**src/rtl/pipe_pkg.sv**
```systemverilog
// Shared widths, write-class encoding and the ID/EX bubble used by the pipeline stages.
package pipe_pkg;

    localparam int DATA_W = 16;
    localparam int REG_AW = 4;
    localparam int RW_W   = 3;

    localparam logic [RW_W-1:0] RW_NONE = 3'b000;

    typedef struct packed {
        logic [REG_AW-1:0] op1;
        logic [REG_AW-1:0] op2;
        logic [REG_AW-1:0] dest;
        logic [RW_W-1:0]   regWrite;
        logic              memRead;
        logic              memW;
        logic [DATA_W-1:0] a;
        logic [DATA_W-1:0] b;
        logic              valid;
    } idexBundle_t;

    localparam idexBundle_t IDEX_BUBBLE = '{
        op1:      '0,
        op2:      '0,
        dest:     '0,
        regWrite: RW_NONE,
        memRead:  1'b0,
        memW:     1'b0,
        a:        '0,
        b:        '0,
        valid:    1'b0
    };

endpackage

```
**src/rtl/load_use_detect.sv**
```systemverilog
// Combinational load-use hazard check between the load in ID/EX and the instruction in decode.
module load_use_detect
    import pipe_pkg::*;
(
    input  logic              idexValid,
    input  logic              idexMemRead,
    input  logic [REG_AW-1:0] idexDest,
    input  logic [REG_AW-1:0] idOP1,
    input  logic [REG_AW-1:0] idOP2,
    input  logic              idValid,
    output logic              hazard
);

    logic loadInFlight;
    logic srcMatch;

    // Register 0 is hardwired, so a load targeting it never produces a dependency.
    assign loadInFlight = idexValid && idexMemRead && (idexDest != '0);
    assign srcMatch     = (idexDest == idOP1) || (idexDest == idOP2);
    assign hazard       = loadInFlight && idValid && srcMatch;

endmodule

```
**src/rtl/idex_stage.sv**
```systemverilog
// ID/EX pipeline register with load-use bubble insertion, branch flush and memory-wait freeze.
// Optional IDEX_STALL_STATS_EN adds a saturating stallCount of load-use stalls.
module idex_stage
    import pipe_pkg::*;
(
    input  logic              clk,
    input  logic              rst,
    input  logic [REG_AW-1:0] idOP1,
    input  logic [REG_AW-1:0] idOP2,
    input  logic [REG_AW-1:0] idDest,
    input  logic [RW_W-1:0]   idregWrite,
    input  logic              idMemRead,
    input  logic              idMemW,
    input  logic [DATA_W-1:0] idA,
    input  logic [DATA_W-1:0] idB,
    input  logic              idValid,
    input  logic              flush,
    input  logic              memHold,
    output logic [REG_AW-1:0] idexOP1,
    output logic [REG_AW-1:0] idexOP2,
    output logic [REG_AW-1:0] idexDest,
    output logic [RW_W-1:0]   idexregWrite,
    output logic              idexMemRead,
    output logic              idexMemW,
    output logic [DATA_W-1:0] idexA,
    output logic [DATA_W-1:0] idexB,
    output logic              idexValid,
    output logic              stall
`ifdef IDEX_STALL_STATS_EN
    ,
    output logic [15:0]       stallCount
`endif
);

    idexBundle_t stageQ;
    idexBundle_t idBundle;
    logic        hazard;
    logic        loadUseStall;

    load_use_detect uDetect (
        .idexValid   (stageQ.valid),
        .idexMemRead (stageQ.memRead),
        .idexDest    (stageQ.dest),
        .idOP1       (idOP1),
        .idOP2       (idOP2),
        .idValid     (idValid),
        .hazard      (hazard)
    );

    assign idBundle = '{
        op1:      idOP1,
        op2:      idOP2,
        dest:     idDest,
        regWrite: idregWrite,
        memRead:  idMemRead,
        memW:     idMemW,
        a:        idA,
        b:        idB,
        valid:    idValid
    };

    // A flush squashes the decode slot anyway, so it must not also hold the front end.
    assign loadUseStall = !rst && !memHold && !flush && hazard;
    assign stall        = !rst && (memHold || loadUseStall);

    always_ff @(posedge clk) begin
        if (rst) begin
            stageQ <= IDEX_BUBBLE;
        end else if (memHold) begin
            stageQ <= stageQ;
        end else if (flush || hazard || !idValid) begin
            stageQ <= IDEX_BUBBLE;
        end else begin
            stageQ <= idBundle;
        end
    end

`ifdef IDEX_STALL_STATS_EN
    always_ff @(posedge clk) begin
        if (rst) begin
            stallCount <= '0;
        end else if (loadUseStall && (stallCount != 16'hFFFF)) begin
            stallCount <= stallCount + 16'd1;
        end
    end
`endif

    assign idexOP1      = stageQ.op1;
    assign idexOP2      = stageQ.op2;
    assign idexDest     = stageQ.dest;
    assign idexregWrite = stageQ.regWrite;
    assign idexMemRead  = stageQ.memRead;
    assign idexMemW     = stageQ.memW;
    assign idexA        = stageQ.a;
    assign idexB        = stageQ.b;
    assign idexValid    = stageQ.valid;

endmodule

```
**config.mk**
```make
export PLATFORM = ihp-sg13g2
export DESIGN_NAME = idex_stage
export DESIGN_NICKNAME = d
export VERILOG_FILES = /design/src/rtl/pipe_pkg.sv /design/src/rtl/load_use_detect.sv /design/src/rtl/idex_stage.sv
export SDC_FILE = /design/constraint.sdc
export NUM_CORES = 1
export LEC_CHECK = 0
export BUFFER_PORTS_ARGS = -buffer_cell sg13g2_buf_2
export CAP_MARGIN = 10
export CORE_AREA = 22 22 93 148
export DETAILED_ROUTE_END_ITERATION = 10
export DIE_AREA = 0 0 115 170
export PLACE_DENSITY = 0.92
export SYNTH_ARGS = -nofsm -noshare
export SYNTH_HDL_FRONTEND = slang
export SYNTH_SLANG_ARGS = --single-unit
```
**constraint.sdc**
```tcl
create_clock -name clk -period 3.1 [get_ports clk]
set_clock_uncertainty 0.2 [all_clocks]
set_input_delay 0.62 -clock clk [delete_from_list [all_inputs] [get_ports clk]]
set_output_delay 0.62 -clock clk [all_outputs]
set_load 0.005 [all_outputs]
```
* After elaboration in Yosys (flattened, before gate mapping)
Cells that the tools add are included.
** Storage, ports and cells
- Bits in registers :: 50
- Input bits :: 54
- Output and inout bits :: 51
- Word-level logic and storage cells :: 29
** Cells by class
- Equality and inequality tests :: 2
- Muxes and demuxes :: 1
- Reduce and logical (&&, ||, !) cells :: 17
** Operator list (number)
- $mux 50 :: 1
- $eq 4x4->1 :: 2
- $logic_and 1x1->1 :: 8
- $logic_not 1->1 :: 4
- $logic_or 1x1->1 :: 4
- $reduce_bool 4->1 :: 1

* Depth between registers and ports, before layout
- Depth after elaboration :: 7
- Depth in mapped cells :: 5
- Depth with buffers taken out :: 4

* Cells and area by module
From an unflattened synthesis, not the netlist that was laid out.
** Unflattened totals
- Cell total of the unflattened synthesis :: 181
- Area total of the unflattened synthesis :: 3864.7 µm²
** Modules (own cells, without submodules)
- idex_stage :: instances 1, cells each 168, area each 3692.3 µm², sequential area each 2449.4 µm²
- load_use_detect :: instances 1, cells each 13, area each 172.4 µm², sequential area each 0.0 µm²

* Worst setup path after synthesis
Ideal clock, no wire load.
- Kind :: input-to-output
- Start :: input idOP1[0]
- End :: output stall
- Arrival time :: 1211 ps
- Required time :: 2280 ps
- Path slack :: 1069 ps
- Stages :: 4
- Path buffers :: 0
- Cells stage by stage :: xnor2_1 > nand4_1 > a21oi_2 > a21o_1
** Between the ends
- Longest elaborated chain between the ends :: 6
** RTL lines
- start, declared :: RTL line idex_stage.sv:8 : input logic [REG_AW-1:0] idOP1,
- $eq 4x4->1 :: RTL line load_use_detect.sv:19 : assign srcMatch = (idexDest == idOP1) || (idexDest == idOP2);
- $logic_or 1x1->1 :: RTL line load_use_detect.sv:19
- $logic_and 1x1->1 :: RTL line load_use_detect.sv:20 : assign hazard = loadInFlight && idValid && srcMatch;
- $logic_and 1x1->1 :: RTL line idex_stage.sv:63 : assign loadUseStall = !rst && !memHold && !flush && hazard;
- $logic_or 1x1->1 :: RTL line idex_stage.sv:64 : assign stall = !rst && (memHold || loadUseStall);
- $logic_and 1x1->1 :: RTL line idex_stage.sv:64
- end, declared :: RTL line idex_stage.sv:28 : output logic stall
Every way passes these cells.

* Final worst setup path
Same ends and word-level chain as after synthesis.

==> impl_metrics.tcl <==
set metrics [dict create \
    end_kind "primary output" \
    fin_util_pct 63.4 \
    wire_per_inst_um 24.7 \
    fp.dieH_um 170 \
    worstMarginPinSlew_ps 290 \
    clock_power_share_pct 20.9 \
    track_usage_pct 7.36 \
    finalHoldViolCount 0 \
    ys_seq_area_share_pct 57.9 \
    firstDrtPassIters 4 \
    cp_data_arrival_time_ps 1260 \
    n_fill_cell 485 \
    core_um2 8800 \
    clk_pin_slew_worst_paths_ps 40 \
    cts-resized-gates 0 \
    htreeDepth 3 \
    cts_root_buf "buf_4" \
    ctsLongestPathBuffers 2 \
    crit_slowest_cell "nand4_1" \
    via_per_inst 4.96 \
    numPortBuffers 104 \
    synth_xor_area_share_pct 2.74 \
    setup_viol 0 \
    status "finished, final reports clean" \
    syn-mean-instance-area_um2 18.0 \
    drc 0 \
    switching_share_pct 15.3 \
    synth_comb_area_leader "simple AND/OR/NAND/NOR gates" \
    cp-start-kind "input pin" \
    ys.flop_type "dfrbpq_1" \
    cp_common_cell "buf_2" \
    intPower_uw 1040 \
    drtIter0Drc 86 \
    diodes 0 \
    ir_drop_mv 3.83 \
    die_x_um 115 \
    place_hpwl_um 8700 \
    drt-total-wl_um 10100 \
    synthCells 235 \
    p_leak_uw 0.225 \
    grt_pass1_wl_um 14800 \
    grt.overflow.total 0 \
    muxShareOfSynthArea_pct 0 \
    path_max_fanout 4 \
    antenna_left 0 \
    synth_area_leaders "dfrbpq_1, nand2_1, o21ai_1" \
    min_path_type "reg -> reg" \
    layout-drive-gt1-share_pct 33.7 \
    die-area_um2 19600 \
    place_inst 395 \
    powerDensity_nw_per_um2 219 \
    cp.required_ps 2280 \
    slew_violations 0 \
    tritoncts "built" \
    slowest_delay_ps 150 \
    fp-row-count 33 \
    via_count 2035 \
    synth_commonest_cells "nand2_1, dfrbpq_1, o21ai_1, nand2_2, buf_8" \
    io_pins 105 \
    switching_power_uw 187 \
    gp_congestion 0.532 \
    tns_ps 0 \
    final_cells 410 \
    tap_cells 0 \
    slew-limit-headroom_pct 88.4 \
    grt_max_degree 9 \
    start_util_pct 48.1 \
    synth-warning-count 1 \
    synth_simple_gate_area_share_pct 20.9 \
    path_cells "buf_2 > xnor2_1 > nand4_1 > a21oi_2 > a21o_1 > buf_2" \
    route.metal4.wl_um 231 \
    synth-seq-cells 50 \
    postCtsHoldBufs 0 \
    max_freq_mhz 480 \
    numCtsBuffers 9 \
    metal3_length_um 3380 \
    antenna_found_initial 0 \
    maxCapViolations 0 \
    fin_nets 460 \
    yosysTopAreaCell "dfrbpq_1" \
    cts_sinks 50 \
    area_delta_synth_final_pct 31.9 \
    synthDominantCellAreaShare_pct 57.9 \
    crit_type "in -> out" \
    synth_compound_area_share_pct 11.4 \
    grt_pass1_vias 1998 \
    post-cts-setup-buffers 0 \
    syn_area_um2 4230 \
    synthDistinctLibCells 17 \
    clock_latency_ps 230 \
    synth.most_common_cell "nand2_1" \
    timing.final.crit_share_pct 67.2 \
    power_uw 1220 \
    rsz0062_at_grt "false" \
    finalCriticalPeriod_ps 2080 \
    drt-metal2-wl_um 6510 \
    drv_fanout 0 \
    sequentialPowerShare_pct 73.1 \
    power_frac_comb_pct 6.0 \
]
==> flip-flops by register name (all words and copies together) (netlist names) <==
signal / cells
idexA: 16
idexB: 16
idexDest: 4
idexOP1: 4
idexOP2: 4
idexregWrite: 3
idexMemRead: 1
idexMemW: 1
idexValid: 1
==> placed cells by master, fill, tap and decap left out <==
| cell type | n |
|---|---|
| nand2_1 | 77 |
| xnor2_1 | 8 |
| nor2_1 | 1 |
| a21oi_2 | 1 |
| tiehi | 50 |
| nor2b_1 | 1 |
| inv_4 | 1 |
| nand4_1 | 3 |
| buf_4 | 9 |
| dfrbpq_1 | 50 |
| or4_1 | 1 |
| inv_1 | 7 |
| nand2_2 | 22 |
| a21o_1 | 1 |
| nor4_2 | 1 |
| buf_1 | 23 |
| o21ai_1 | 50 |
| buf_2 | 104 |
==> power groups by stage <==
stage	clock, uW	combinational (uW)	sequential, uW
2_1_floorplan	0	29.9	905
3_3_place_gp	0	70.7	905
3_5_place_dp	0	72.6	906
4_1_cts	261	72.8	894
5_1_grt	285	81.4	893
6_report	255	73.7	894
==> critical path, delay by kind of cell <==
kind	cells	cell delay [ps]
AOI/OAI and AO/OA	2	250
buffers and inverters	2	160
and+or+nand+nor	1	150
xor gates and xnor gates	1	80
==> per-stage QoR <==
stage                     cell area, um2  hold slack (ps)  worst slack, ps
final                               5580             81.9             1020
after global routing                5580              103              945
after CTS                           5580             87.3             1010
after detailed placement            5420             74.7             1010
after global placement              5420             69.9             1040
after floorplan                     4590             69.3             1070
==> layer usage <==
metal	part of all wire [%]	track usage, %	vias up
Metal1	-	-	1098
Metal2	64	22.7	895
Metal3	33	8.39	42
Metal4	2.3	0	0
Metal5	0	0	-
==> final timing paths <==
| check | start | cells past startpoint | endpoint | slack [ps] |
|---|---|---|---|---|
| setup / recovery | idOP1[0] | 6 | stall | 1020 |
| hold / removal | idexB[12]$_SDFFE_PP0N_ | 2 | idexB[12]$_SDFFE_PP0N_ | 80 |
| setup reg to reg | idexDest[0]$_SDFFE_PP0N_ | 6 | idexB[5]$_SDFFE_PP0N_ | 1590 |
| hold reg to reg | idexB[12]$_SDFFE_PP0N_ | 2 | idexB[12]$_SDFFE_PP0N_ | 80 |
==> area by class of cell <==
class | instances | area [um2] | share of cell area (%)
Clock buffer | 9 | 131 | 2.34
Timing Repair Buffer | 127 | 1110 | 19.9
Multi-Input combinational cell | 166 | 1480 | 26.5
Tie cell | 50 | 363 | 6.50
Clock inverter | 6 | 32.7 | 0.585
Sequential cell | 50 | 2450 | 43.9
Inverter | 2 | 16.3 | 0.292
==> logic make-up after synthesis <==
kind of cell	Yosys count
AND/OR/NAND/NOR	106
AO/OA/AOI/OAI	52
flip-flops	50
buffers and inverters	18
XOR/XNOR	8
other	1
Power figures use the tool's default switching activity.
